<file path="config.mk">
export PLATFORM = ihp-sg13g2
export DESIGN_NAME = memory_reader_flat
export DESIGN_NICKNAME = d
export VERILOG_FILES = /design/src/rtl/memory_reader_pkg.sv /design/src/rtl/memory_reader_if.sv /design/src/rtl/memory_reader_rise_detect.sv /design/src/rtl/memory_reader.sv /design/src/flat_wrapper.sv
export SDC_FILE = /design/constraint.sdc
export NUM_CORES = 1
export LEC_CHECK = 0
export ABC_AREA = 0
export BUFFER_PORTS_ARGS = -buffer_cell sg13g2_buf_2
export CAP_MARGIN = 0
export CORE_ASPECT_RATIO = 0.75
export CORE_MARGIN = 20
export CORE_UTILIZATION = 55
export DETAILED_ROUTE_END_ITERATION = 12
export MAX_ROUTING_LAYER = Metal4
export PLACE_DENSITY = 0.87
export SYNTH_ARGS = -nofsm -noshare
export SYNTH_HDL_FRONTEND = slang
export SYNTH_SLANG_ARGS = --single-unit
</file>
<file path="constraint.sdc">
create_clock -name clock -period 1.78 [get_ports clock]
set_clock_uncertainty 0.15 [all_clocks]
set_input_delay 0.267 -clock clock [delete_from_list [all_inputs] [get_ports clock]]
set_output_delay 0.267 -clock clock [all_outputs]
set_load 0.05 [all_outputs]
</file>
<file path="src/rtl/memory_reader_pkg.sv">
// Shared types and defaults for the memory_reader read-back monitor.
package memory_reader_pkg;

    localparam int ADRS_W_DEF = 8;
    localparam int DATA_W_DEF = 8;

    typedef enum logic [1:0] {
        RD_IDLE = 2'd0,
        RD_READ = 2'd1,
        RD_WAIT = 2'd2
    } rd_state_t;

endpackage

</file>
<file path="src/rtl/memory_reader_if.sv">
// RAM read bus between memory_reader (master) and the shared program RAM (slave).
interface memory_reader_if #(
    parameter int ADRS_W = 8,
    parameter int DATA_W = 8
);
    logic [ADRS_W-1:0] mem_adrs;
    logic              mem_rd_en;
    logic [DATA_W-1:0] mem_q;

    modport master (output mem_adrs, output mem_rd_en, input  mem_q);
    modport slave  (input  mem_adrs, input  mem_rd_en, output mem_q);
endinterface

</file>
<file path="src/rtl/memory_reader_rise_detect.sv">
// Rising-edge detector; history resets to 1 so a level held through reset is not an event.
module memory_reader_rise_detect (
    input  logic clock,
    input  logic reset,
    input  logic din,
    output logic rise
);
    logic hist;

    always_ff @(posedge clock) begin
        if (reset) hist <= 1'b1;
        else       hist <= din;
    end

    assign rise = din & ~hist;
endmodule

</file>
<file path="src/rtl/memory_reader.sv">
// Walks the program RAM one address at a time and latches each read for the debug display.
// Optional auto-scan stepping is enabled by defining MEMORY_READER_AUTOSCAN_EN.
module memory_reader
    import memory_reader_pkg::*;
#(
    parameter int          ADRS_W   = ADRS_W_DEF,
    parameter int          DATA_W   = DATA_W_DEF,
    parameter int          RD_LAT   = 1,
    parameter logic [23:0] SCAN_DIV = 24'd5000000
) (
    input  logic                 clock,
    input  logic                 reset,
    input  logic                 load_in,
    input  logic                 step_in,
    input  logic [ADRS_W-1:0]    adrs_in,
    input  logic                 scan_en,
    memory_reader_if.master      mem,
    output logic [ADRS_W-1:0]    view_adrs,
    output logic [DATA_W-1:0]    view_data,
    output logic                 view_valid,
    output logic                 busy,
    output logic                 wrap
);
    localparam logic [ADRS_W-1:0] ADRS_ONE = 1;

    rd_state_t   state;
    logic [1:0]  lat_cnt;
    logic [1:0]  rise;
    logic        tick;

    // rise[0] = load, rise[1] = step
    for (genvar g = 0; g < 2; g++) begin : g_rise
        memory_reader_rise_detect u_rise (
            .clock (clock),
            .reset (reset),
            .din   (g == 0 ? load_in : step_in),
            .rise  (rise[g])
        );
    end

`ifdef MEMORY_READER_AUTOSCAN_EN
    logic [23:0] scan_cnt;

    assign tick = scan_en && (state == RD_IDLE) && (scan_cnt == SCAN_DIV - 24'd1);

    always_ff @(posedge clock) begin
        if (reset || !scan_en)    scan_cnt <= '0;
        else if (tick)            scan_cnt <= '0;
        else if (state == RD_IDLE) scan_cnt <= scan_cnt + 24'd1;
    end
`else
    logic unused_scan;
    assign unused_scan = scan_en ^ (SCAN_DIV == 24'd0);
    assign tick        = 1'b0;
`endif

    always_ff @(posedge clock) begin
        if (reset) begin
            state         <= RD_IDLE;
            lat_cnt       <= '0;
            mem.mem_adrs  <= '0;
            mem.mem_rd_en <= 1'b0;
            view_adrs     <= '0;
            view_data     <= '0;
            view_valid    <= 1'b0;
            busy          <= 1'b0;
            wrap          <= 1'b0;
        end else begin
            wrap          <= 1'b0;
            mem.mem_rd_en <= 1'b0;
            case (state)
                RD_IDLE: begin
                    // load outranks step; auto-scan tick shares the step path
                    if (rise[0] || rise[1] || tick) begin
                        if (rise[0]) begin
                            mem.mem_adrs <= adrs_in;
                        end else begin
                            mem.mem_adrs <= mem.mem_adrs + ADRS_ONE;
                            wrap         <= &mem.mem_adrs;
                        end
                        view_valid    <= 1'b0;
                        mem.mem_rd_en <= 1'b1;
                        busy          <= 1'b1;
                        state         <= RD_READ;
                    end
                end
                RD_READ: begin
                    lat_cnt <= 2'(RD_LAT - 1);
                    state   <= RD_WAIT;
                end
                RD_WAIT: begin
                    if (lat_cnt == 2'd0) begin
                        view_data  <= mem.mem_q;
                        view_adrs  <= mem.mem_adrs;
                        view_valid <= 1'b1;
                        busy       <= 1'b0;
                        state      <= RD_IDLE;
                    end else begin
                        lat_cnt <= lat_cnt - 2'd1;
                    end
                end
                default: state <= RD_IDLE;
            endcase
        end
    end
endmodule

</file>
<file path="src/flat_wrapper.sv">
// flat-port wrapper written by rule: the top's interface ports become plain ports
module memory_reader_flat import memory_reader_pkg::*;
#(
    parameter int          ADRS_W   = ADRS_W_DEF,
    parameter int          DATA_W   = DATA_W_DEF,
    parameter int          RD_LAT   = 1,
    parameter logic [23:0] SCAN_DIV = 24'd5000000
)
  (clock, reset, load_in, step_in, adrs_in, scan_en, view_adrs, view_data, view_valid, busy, wrap, mem_mem_adrs, mem_mem_rd_en, mem_mem_q);
  memory_reader_if #(.ADRS_W(ADRS_W), .DATA_W(DATA_W)) mem_i ();
  input  logic clock;
  input  logic reset;
  input  logic load_in;
  input  logic step_in;
  input  logic [ADRS_W-1:0] adrs_in;
  input  logic scan_en;
  output logic [ADRS_W-1:0] view_adrs;
  output logic [DATA_W-1:0] view_data;
  output logic view_valid;
  output logic busy;
  output logic wrap;
  output wire logic [$bits(mem_i.mem_adrs)-1:0] mem_mem_adrs;
  output wire logic [$bits(mem_i.mem_rd_en)-1:0] mem_mem_rd_en;
  input wire logic [$bits(mem_i.mem_q)-1:0] mem_mem_q;
  assign mem_mem_adrs = mem_i.mem_adrs;
  assign mem_mem_rd_en = mem_i.mem_rd_en;
  assign mem_i.mem_q = mem_mem_q;
  memory_reader #(.ADRS_W(ADRS_W), .DATA_W(DATA_W), .RD_LAT(RD_LAT), .SCAN_DIV(SCAN_DIV)) u_core (.clock(clock), .reset(reset), .load_in(load_in), .step_in(step_in), .adrs_in(adrs_in), .scan_en(scan_en), .mem(mem_i), .view_adrs(view_adrs), .view_data(view_data), .view_valid(view_valid), .busy(busy), .wrap(wrap));
endmodule
</file>
==> reports/metrics.yaml, run 1 <==
drt:
  antenna_left: 0
  dr_wl_metal4_um: 88
  wl_metal3_um: 2518
  wl_metal2_um: 3604
  routedWlPerCell_um: 22.10
  vias: 1459
  wl_um: 6211
  via_per_inst: 5.192
  drt_first_pass_iters: 4
  drt_iter0_drc: 55
  drc_errors: 0
floorplan:
  fp-row-count: 16
  start_util_pct: 58.94
  taps: 0
  coreArea_mm2: 0.005196
  die_area_mm2: 0.01320
  die_h_um: 104.6
  die_w_um: 126.2
  ios: 49
worst_setup_path:
  worstSetupEndpointType: "flop"
  cp.arrival_ns: 1.15
  critPathKind: "reg -> reg"
  cp.required_ns: 1.72
  r2r-end: "u_core.mem.mem_adrs[5]$_SDFFE_PP0P_"
  reg2reg_depth: 5
  crit_path_cell_trace: "and4_1 -> buf_1 -> and2_1 -> a22oi_1 -> o21ai_1"
  crit_path_start_kind: "flop"
  slowest_stage: "dfrbpq_1"
  r2r-start: "u_core.mem.mem_adrs[0]$_SDFFE_PP0P_"
  cp_slowest_stage_delay_ns: 0.26
  cp_max_fo: 7
  rrSetupSlack_ns: 0.57
clock_tree:
  clock_sinks: 34
  cts_hold_buf: 0
  cts_tree: "done"
  cts_buffers: 9
  cts_setup_buffers: 0
  htreeDepth: 3
  cts_root_buffer: "buf_4"
  post_cts_resized: 0
  clock_path_buffers: 2
  clk_pin_slew_ns: 0.04
  worstSkewPairLatency_ns: 0.22
timing:
  finalMaxSlewViolations: 0
  fin_crit_sh_pct: 68.15
  drv_fanout: 0
  rsz0062_at_grt: "false"
  setup_violations: 0
  fmaxAchievable_mhz: 824.4
  slew_headroom_pct: 81.57
  hold_viol: 0
  tightest_slew_ns: 0.4622
  finalSetupTns_ns: 0
  min_period_ns: 1.213
grt:
  antenna_found_initial: 0
  overflow: 0
  grt_pass1_wl_um: 9756
  gr-usage-all-layers_pct: 9.448
  grt_max_degree: 9
  grt_pass1_vias: 1544
run_status:
  outcome: "completed"
cells_and_area:
  antenna_cells: 0
  areaGrowthSynthToFinish_pct: 27.19
  num-nets-final: 298
  n_fill_cell: 250
  drive_gt1_share_pct: 27.76
  fin_util_pct: 74.97
logic_synthesis:
  yosys_register_bits: 34
  netlist_area_mm2: 0.003063
  ys.flop_type: "dfrbpq_1"
  synth_warnings: 1
  synth-seq-area-share_pct: 54.39
  synth_most_common_cell: "dfrbpq_1"
  synth_area_leaders: "dfrbpq_1 54%, nand2_1 6.4%, a21oi_1 5.6%, o21ai_1 5.0%, a21oi_2 4.7%"
  synth_cell_types: 27
  synth_commonest_cells: "34 x dfrbpq_1, 27 x nand2_1, 19 x a21oi_1"
  postSynthCellCount: 183
  yosysTopAreaCell: "dfrbpq_1"
  yosys.area.top_type_share_pct: 54.39
  avgSynthCellArea_um2: 16.74
pwr:
  leakage_uw: 0.09879
  ir_drop_v: 0.005514
  power.density_mw_per_mm2: 395.3
min_path:
  hold_path_startpoint: "mem_mem_q[5]"
  hp-class: "in -> reg"
  whs_endpoint: "u_core.view_data[5]$_SDFFE_PP0P_"
  whs_path_depth: 3
placed_design:
  globalplace.congestion: 0.6299
  portBuffers: 47
  place_hpwl_um: 4825
run:
  cap_violations: 0
[stage by stage]
| step | total power [uW] | hold slack, ns | setup WS [ns] | instances | cell area, um2 |
|---|---|---|---|---|---|
| 2_1_floorplan | 1136 | 0.1523 | 0.5624 | 216 | 3302 |
| 3_3_place_gp | 1171 | 0.1359 | 0.4588 | 266 | 3732 |
| 3_5_place_dp | 1174 | 0.1408 | 0.4180 | 266 | 3732 |
| 4_1_cts | 1544 | 0.05031 | 0.5629 | 281 | 3896 |
| 5_1_grt | 1586 | 0.04156 | 0.4820 | 281 | 3896 |
| 6_report | 1540 | 0.05649 | 0.5669 | 281 | 3896 |
[cell type report]
class,count,area (um2),area share (%)
Tie cell,34,246.8,6.334
Clock inverter,6,32.66,0.8384
Clock buffer,9,130.6,3.354
Multi-Input combinational cell,134,1272,32.65
Timing Repair Buffer,60,520.7,13.37
Inverter,4,27.22,0.6986
Sequential cell,34,1666,42.76
[critical path: cells and delay by family, from the launching register on]
kind                   cells  cell delay [ns]
and+or+nand+nor            2             0.35
DFF                        1             0.26
buffers and inverters      1             0.17
AOI/OAI and AO/OA          2             0.15
[sequential cells by signal, summed over array words and instances, names as in the netlist]
register and flops:
u_core.mem.mem_adrs 8, u_core.view_adrs 8, u_core.view_data 8, u_core.g_rise.u_rise.hist 2, u_core.lat_cnt 2, u_core.state 2, u_core.busy 1, u_core.mem.mem_rd_en 1
u_core.view_valid 1, u_core.wrap 1
[worst max path at each step]
stage / slack (ns) / to / cells after the start / from
floorplan: 0.56 / u_core.mem.mem_adrs[6]$_SDFFE_PP0P_ / 5 / u_core.mem.mem_adrs[0]$_SDFFE_PP0P_
global placement: 0.46 / u_core.mem.mem_adrs[2]$_SDFFE_PP0P_ / 5 / load_in
detailed placement: 0.42 / u_core.mem.mem_adrs[4]$_SDFFE_PP0P_ / 7 / load_in
CTS: 0.56 / u_core.mem.mem_adrs[5]$_SDFFE_PP0P_ / 5 / u_core.mem.mem_adrs[0]$_SDFFE_PP0P_
global route: 0.48 / u_core.mem.mem_adrs[5]$_SDFFE_PP0P_ / 5 / u_core.mem.mem_adrs[0]$_SDFFE_PP0P_
finish: 0.57 / u_core.mem.mem_adrs[5]$_SDFFE_PP0P_ / 5 / u_core.mem.mem_adrs[0]$_SDFFE_PP0P_
[placed cells by master, fill, tap and decap left out, drive strengths merged]
master,n
a21oi,29
a221oi,1
a22oi,4
and2,10
and3,1
and4,1
buf,69
dfrbpq,34
inv,10
mux2,1
nand2,36
nand2b,4
nand3,2
nand3b,2
nor2,12
nor2b,6
nor3,4
nor4,1
o21ai,17
or2,3
tiehi,34
[power by group]
part,switching (uW),internal [uW]
Combinational,70.9,35.3
Clock,181,195
Sequential,9.60,1050
[cell families (layout without fill, tap and decap cells)]
group | count (synthesis) | count (layout) | synth area share, %
AO/OA/AOI/OAI | 51 | 51 | 17.29
AND/OR/NAND/NOR | 82 | 82 | 23.64
multiplexers | 1 | 1 | 0.5924
buffers and inverters | 14 | 79 | 3.851
other | 1 | 34 | 0.2370
flip-flops | 34 | 34 | 54.39
[per-layer routing]
metal	global-route usage (%)	up-vias	share of wire (%)
Metal5	-	-	0
Metal1	-	802	-
Metal4	0	0	1.4
Metal3	9.688	29	41
Metal2	18.57	628	58
Power figures use the tool's default switching activity.
==> run 2, diff against run 1 <==
CORE_UTILIZATION = 48   (was 55)
PLACE_DENSITY = 0.81   (was 0.87)
clock period = 0.95 ns   (was 1.78 ns; I/O delays follow)
==> run 2 against run 1 <==
Compared with the run above: the run now ends with setup timing unresolved; utilization rose by 10 points; largest power group unchanged; sequential share of layout area is 9.2 points lower; worst setup slack got worse by 0.68 ns.
==> reports/metrics.yaml, run 2 (synthesized netlist as in run 1, its figures left out) <==
run_status:
  outcome: "finished, violations left"
  violations: "setup timing"
min_path:
  whs_path_depth: 3
  whs_endpoint: "u_core.mem.mem_adrs[5]$_SDFFE_PP0P_"
  hp-class: "in -> reg"
  hold_path_startpoint: "adrs_in[5]"
clock_tree:
  worstSkewPairLatency_ns: 0.22
  clock_path_buffers: 2
  clk_pin_slew_ns: 0.04
  cts_tree: "done"
  cts_root_buffer: "buf_4"
  cts_buffers: 9
  clock_sinks: 34
  htreeDepth: 3
worst_setup_path:
  worstSetupEndpointType: "flop"
  crit_path_start_kind: "flop"
  r2r-end: "u_core.mem.mem_adrs[3]$_SDFFE_PP0P_"
  rrSetupSlack_ns: -0.12
  reg2reg_depth: 5
  cp.arrival_ns: 1.03
  critPathKind: "reg -> reg"
  cp.required_ns: 0.91
  cp_max_fo: 6
  r2r-start: "u_core.mem.mem_adrs[1]$_SDFFE_PP0P_"
cells_and_area:
  areaGrowthSynthToFinish_pct: 64.34
  seq_area_mm2: 0.001687
  n_fill_cell: 198
  antenna_cells: 0
  drive_gt1_share_pct: 47.29
  num-nets-final: 348
  multi_input_area_mm2: 0.001422
  final_common_cell: "buf_2"
  layout_common_cells: "53 x buf_2, 34 x tiehi, 25 x nand2_2"
  largest_registers: "u_core.mem.mem_adrs x8, u_core.view_adrs x8, u_core.view_data x8"
timing:
  drv_fanout: 0
  fmaxAchievable_mhz: 936.8
  min_period_ns: 1.067
  rsz0062_at_grt: "true"
  slew_headroom_pct: 91.62
  setup_violations: 31
  tightest_slew_ns: 0.2101
  finalMaxSlewViolations: 0
  hold-worst-slack_ns: 0.02608
  hold_viol: 0
  fin_crit_sh_pct: 112.4
  setup_slack_ns: -0.1175
grt:
  grt_max_degree: 9
  overflow: 0
  gr-usage-all-layers_pct: 9.808
  grt_pass1_wl_um: 11200
  grt_pass1_vias: 1686
  antenna_found_initial: 0
drt:
  antenna_left: 0
  vias: 1832
  wl_metal2_um: 4915
  dr_wl_metal4_um: 473
  drt_iter0_drc: 181
  via_per_inst: 5.518
  drc_errors: 0
  wl_metal3_um: 3239
  routedWlPerCell_um: 25.99
  drt_first_pass_iters: 4
  wl_um: 8629
floorplan:
  start_util_pct: 51.99
  taps: 0
  die_h_um: 109.2
  fp-row-count: 17
  coreArea_mm2: 0.005891
  ios: 49
  die_area_mm2: 0.01444
  die_w_um: 132.2
placed_design:
  globalplace.congestion: 0.6312
  place_worst_setup_slack_ns: -0.1199
  place_hpwl_um: 5108
  portBuffers: 47
pwr:
  power.density_mw_per_mm2: 606.4
  leakage_uw: 0.1067
  ir_drop_v: 0.006120
run:
  cap_violations: 0
==> run 2: cell types whose count changed in the layout (fill, tap and decap cells not counted), sizes merged <==
cell and change:
buf +37, dlygate4sd3 +14
==> run 2: worst max-delay path, stage by stage, from the launching register on <==
cell and delay, ns:
dfrbpq_2 0.19, buf_2 0.12, nand3_1 0.17, and2_1 0.13, o21ai_1 0.11, a21oi_1 0.08
==> run 2: power breakdown <==
part | total (uW) | switching (uW) | internal, uW
logic | 338 | 175 | 163
clock network | 730 | 353 | 377
registers | 1980 | 15.6 | 1970
==> run 2: area by class of cell <==
| cell class | instances | share of cell area, % |
|---|---|---|
| inverters | 4 | 0.5407 |
| clock inverters | 6 | 0.6489 |
| clock buffers | 10 | 2.740 |
| multi-input cells | 134 | 28.26 |
| repair buffers | 110 | 29.38 |
| flip-flops and latches | 34 | 33.53 |
| tie cells | 34 | 4.903 |
==> run 2: how the worst max path moves through the flow <==
stage	startpoint	to	slack, ns	depth (start not counted)
after CTS	u_core.state[1]$_SDFFE_PP0P_	u_core.view_adrs[3]$_SDFFE_PP0P_	-0.07	6
after detailed placement	load_in	u_core.mem.mem_adrs[1]$_SDFFE_PP0P_	-0.12	6
final	u_core.mem.mem_adrs[1]$_SDFFE_PP0P_	u_core.mem.mem_adrs[3]$_SDFFE_PP0P_	-0.12	5
after floorplan	u_core.state[1]$_SDFFE_PP0P_	u_core.view_adrs[6]$_SDFFE_PP0P_	-0.11	5
after global placement	load_in	u_core.mem.mem_adrs[1]$_SDFFE_PP0P_	-0.09	6
after global routing	u_core.mem.mem_adrs[1]$_SDFFE_PP0P_	u_core.mem.mem_adrs[3]$_SDFFE_PP0P_	-0.17	5
==> run 2: timing repair <==
action | 4_1_cts | 5_1_grt
setup buffers | 6 | 5
resized for setup | 46 | 43
hold buffers | 14 | 0
hold endpoints to repair | 14 | 0
pin swaps | 12 | 13
setup endpoints to repair | 33 | 36
==> run 2: layer usage <==
layer | up-vias | share of wire (%) | global-route usage (%)
Metal1 | 903 | - | -
Metal2 | 842 | 57 | 19.54
Metal4 | 0 | 5.5 | 0.1931
Metal5 | - | 0 | -
Metal3 | 87 | 38 | 9.722
==> run 2: stage by stage <==
step / cell area [um2] / total power [uW] / instances / util, % / setup TNS (ns)
floorplan: 3357 / 2133 / 216 / - / -1.321
global placement: 4017 / 2227 / 291 / 68.19 / -1.307
detailed placement: 4017 / 2231 / 291 / 68.19 / -1.983
CTS: 4696 / 3010 / 327 / 79.70 / -1.004
global route: 5033 / 3138 / 332 / 85.43 / -2.789
finish: 5033 / 3052 / 332 / 85.43 / -1.827
==> run 3, diff against run 2 <==
CORE_ASPECT_RATIO = unset   (was 0.75)
==> run 3 against run 2 <==
Compared with the run above: the run still ends with setup timing unresolved; sequential power is essentially flat; maximum frequency down 7.7%; register-to-register slack worse by 0.09 ns; combinational power shrank 4%; global-route usage up 0.77 points; critical path depth unchanged; flip-flop and latch count stayed put; via count shrank 4.5%; final cell count grew 0.30%; cell area down 2.4%; sequential share of layout area increased by 0.76 points; largest power group unchanged.
==> reports/metrics.yaml, run 3 (synthesized netlist as in run 1, its figures left out) <==
worst_setup_path:
  crit_path_cell_trace: "and4_2 -> buf_8 -> and2_1 -> a22oi_1 -> o21ai_1"
  reg2reg_depth: 5
  r2r-end: "u_core.mem.mem_adrs[7]$_SDFFE_PP0P_"
  rrSetupSlack_ns: -0.21
  cp.required_ns: 0.87
  cp_max_fo: 4
  slowest_stage: "and4_2"
  crit_family: "simple AND/OR/NAND/NOR gates"
  r2r-start: "u_core.mem.mem_adrs[0]$_SDFFE_PP0P_"
  crit_cells: 5
  path_buf_inv: 1
  endpoint: "u_core.mem.mem_adrs[7]$_SDFFE_PP0P_"
  critPathKind: "reg -> reg"
  worstSetupEndpointType: "flop"
  crit_path_start: "u_core.mem.mem_adrs[0]$_SDFFE_PP0P_"
  cp.arrival_ns: 1.07
  crit_path_start_kind: "flop"
  cp_slowest_stage_delay_ns: 0.22
pwr:
  p_clk_share_pct: 24.9
  p_int_uw: 2497
  power.density_mw_per_mm2: 625.3
  leakage_uw: 0.1192
  pwr-share-seq_pct: 64.5
  ir_drop_v: 0.009089
  switching_share_pct: 18.68
  power.switching_uw: 573.7
  comb_power_share_pct: 10.6
drt:
  vias: 1749
  drt_first_pass_iters: 4
  drc_errors: 0
  wl_um: 7894
  drt_iter0_drc: 74
  antenna_left: 0
  routedWlPerCell_um: 23.71
  via_per_inst: 5.252
placed_design:
  place_hpwl_um: 5069
  portBuffers: 47
  globalplace.congestion: 0.6099
  place_area_mm2: 0.004024
cells_and_area:
  drive_gt1_share_pct: 46.85
  areaGrowthSynthToFinish_pct: 60.37
  antenna_cells: 0
  final_common_cell: "buf_2"
  layout_common_cells: "55 x buf_2, 34 x tiehi, 29 x nand2_2"
  fin_util_pct: 81.54
  final_area_mm2: 0.004912
  multi_input_area_mm2: 0.001437
  seq_area_mm2: 0.001684
  num-nets-final: 349
  n_fill_cell: 217
  largest_registers: "u_core.mem.mem_adrs x8, u_core.view_adrs x8, u_core.view_data x8"
grt:
  grt_pass1_wl_um: 11690
  grt_max_degree: 9
  overflow: 0
  grt_pass1_vias: 1763
  gr-usage-all-layers_pct: 10.58
  antenna_found_initial: 0
floorplan:
  start_util_pct: 50.84
  die_h_um: 119.9
  die_w_um: 119.9
  die_area_mm2: 0.01437
  ios: 49
  taps: 0
  coreArea_mm2: 0.006024
  fp-row-count: 20
timing:
  fmaxAchievable_mhz: 864.8
  setup_slack_ns: -0.2063
  tightest_slew_ns: 0.1924
  min_period_ns: 1.156
  slew_headroom_pct: 92.33
  setup_violations: 27
  hold_viol: 0
  drv_fanout: 0
  rsz0062_at_grt: "true"
  fin_crit_sh_pct: 121.7
  finalMaxSlewViolations: 0
run_status:
  outcome: "finished, violations left"
  violations: "setup timing"
clock_tree:
  cts_tree: "done"
  clock_path_buffers: 2
  htreeDepth: 3
  cts_buffers: 9
  cts_root_buffer: "buf_4"
  clk_pin_slew_ns: 0.05
  clock_sinks: 34
  worstSkewPairLatency_ns: 0.23
min_path:
  hp-class: "in -> reg"
run:
  cap_violations: 0
## run 3: final cells by class
class,count,area share (%)
Clock inverter,6,0.6649
Tie cell,34,5.024
Timing Repair Buffer,111,27.41
Inverter,4,0.5541
Multi-Input combinational cell,134,29.26
Clock buffer,10,2.808
Sequential cell,34,34.28
## run 3: metrics by stage
| stage | setup WS [ns] | std cells | power, uW | setup TNS (ns) | hold slack (ns) |
|---|---|---|---|---|---|
| 2_1_floorplan | -0.1133 | 216 | 2133 | -1.321 | 0.09601 |
| 3_3_place_gp | -0.07479 | 294 | 2225 | -0.5797 | 0.1346 |
| 3_5_place_dp | -0.1156 | 294 | 2230 | -1.141 | 0.1403 |
| 4_1_cts | -0.1376 | 330 | 3034 | -1.183 | 0.0002315 |
| 5_1_grt | -0.2149 | 333 | 3161 | -2.792 | 0.01787 |
| 6_report | -0.2063 | 333 | 3071 | -1.563 | 0.008127 |
## run 3: repair_timing
item / in CTS / in global routing
pin swaps: 23 / 12
endpoints found under the hold margin: 12 / 1
hold buffers: 12 / 1
endpoints found under the setup margin: 35 / 38
resized for setup: 52 / 28
setup buffers: 9 / 6
gates cloned: 0 / 0
## run 3: per-layer routing
| layer | wire, um | vias to the layer above | part of all wire [%] | GRT usage, % |
|---|---|---|---|---|
| Metal5 | 0 | - | 0 | - |
| Metal4 | 233 | 0 | 3.0 | 0 |
| Metal3 | 2929 | 47 | 37 | 9.982 |
| Metal2 | 4731 | 801 | 60 | 21.96 |
| Metal1 | - | 901 | - | - |
## run 3: how the worst min path moves through the flow
stage,start,end,cells past startpoint,slack (ns)
floorplan,mem_mem_q[0],u_core.view_data[0]$_SDFFE_PP0P_,2,0.1
global placement,u_core.view_adrs[2]$_SDFFE_PP0P_,u_core.view_adrs[2]$_SDFFE_PP0P_,2,0.13
detailed placement,u_core.view_adrs[2]$_SDFFE_PP0P_,u_core.view_adrs[2]$_SDFFE_PP0P_,2,0.14
CTS,adrs_in[5],u_core.mem.mem_adrs[5]$_SDFFE_PP0P_,3,0.0002
global route,reset,u_core.mem.mem_adrs[5]$_SDFFE_PP0P_,4,0.02
finish,reset,u_core.mem.mem_adrs[5]$_SDFFE_PP0P_,4,0.008
## run 3: worst reg2reg max path, stage delays in order, from the launching register on
cell	delay (ns)
dfrbpq_2	0.19
and4_2	0.22
buf_8	0.09
and2_1	0.08
a22oi_1	0.10
o21ai_1	0.17
## run 3: power by group through the flow
stage / sequential (uW) / clock, uW / combinational [uW]
after floorplan: 2040 / 0 / 92.9
after global placement: 2000 / 0 / 225
after detailed placement: 2000 / 0 / 230
after CTS: 1980 / 765 / 292
after global routing: 1980 / 832 / 349
final: 1980 / 765 / 326
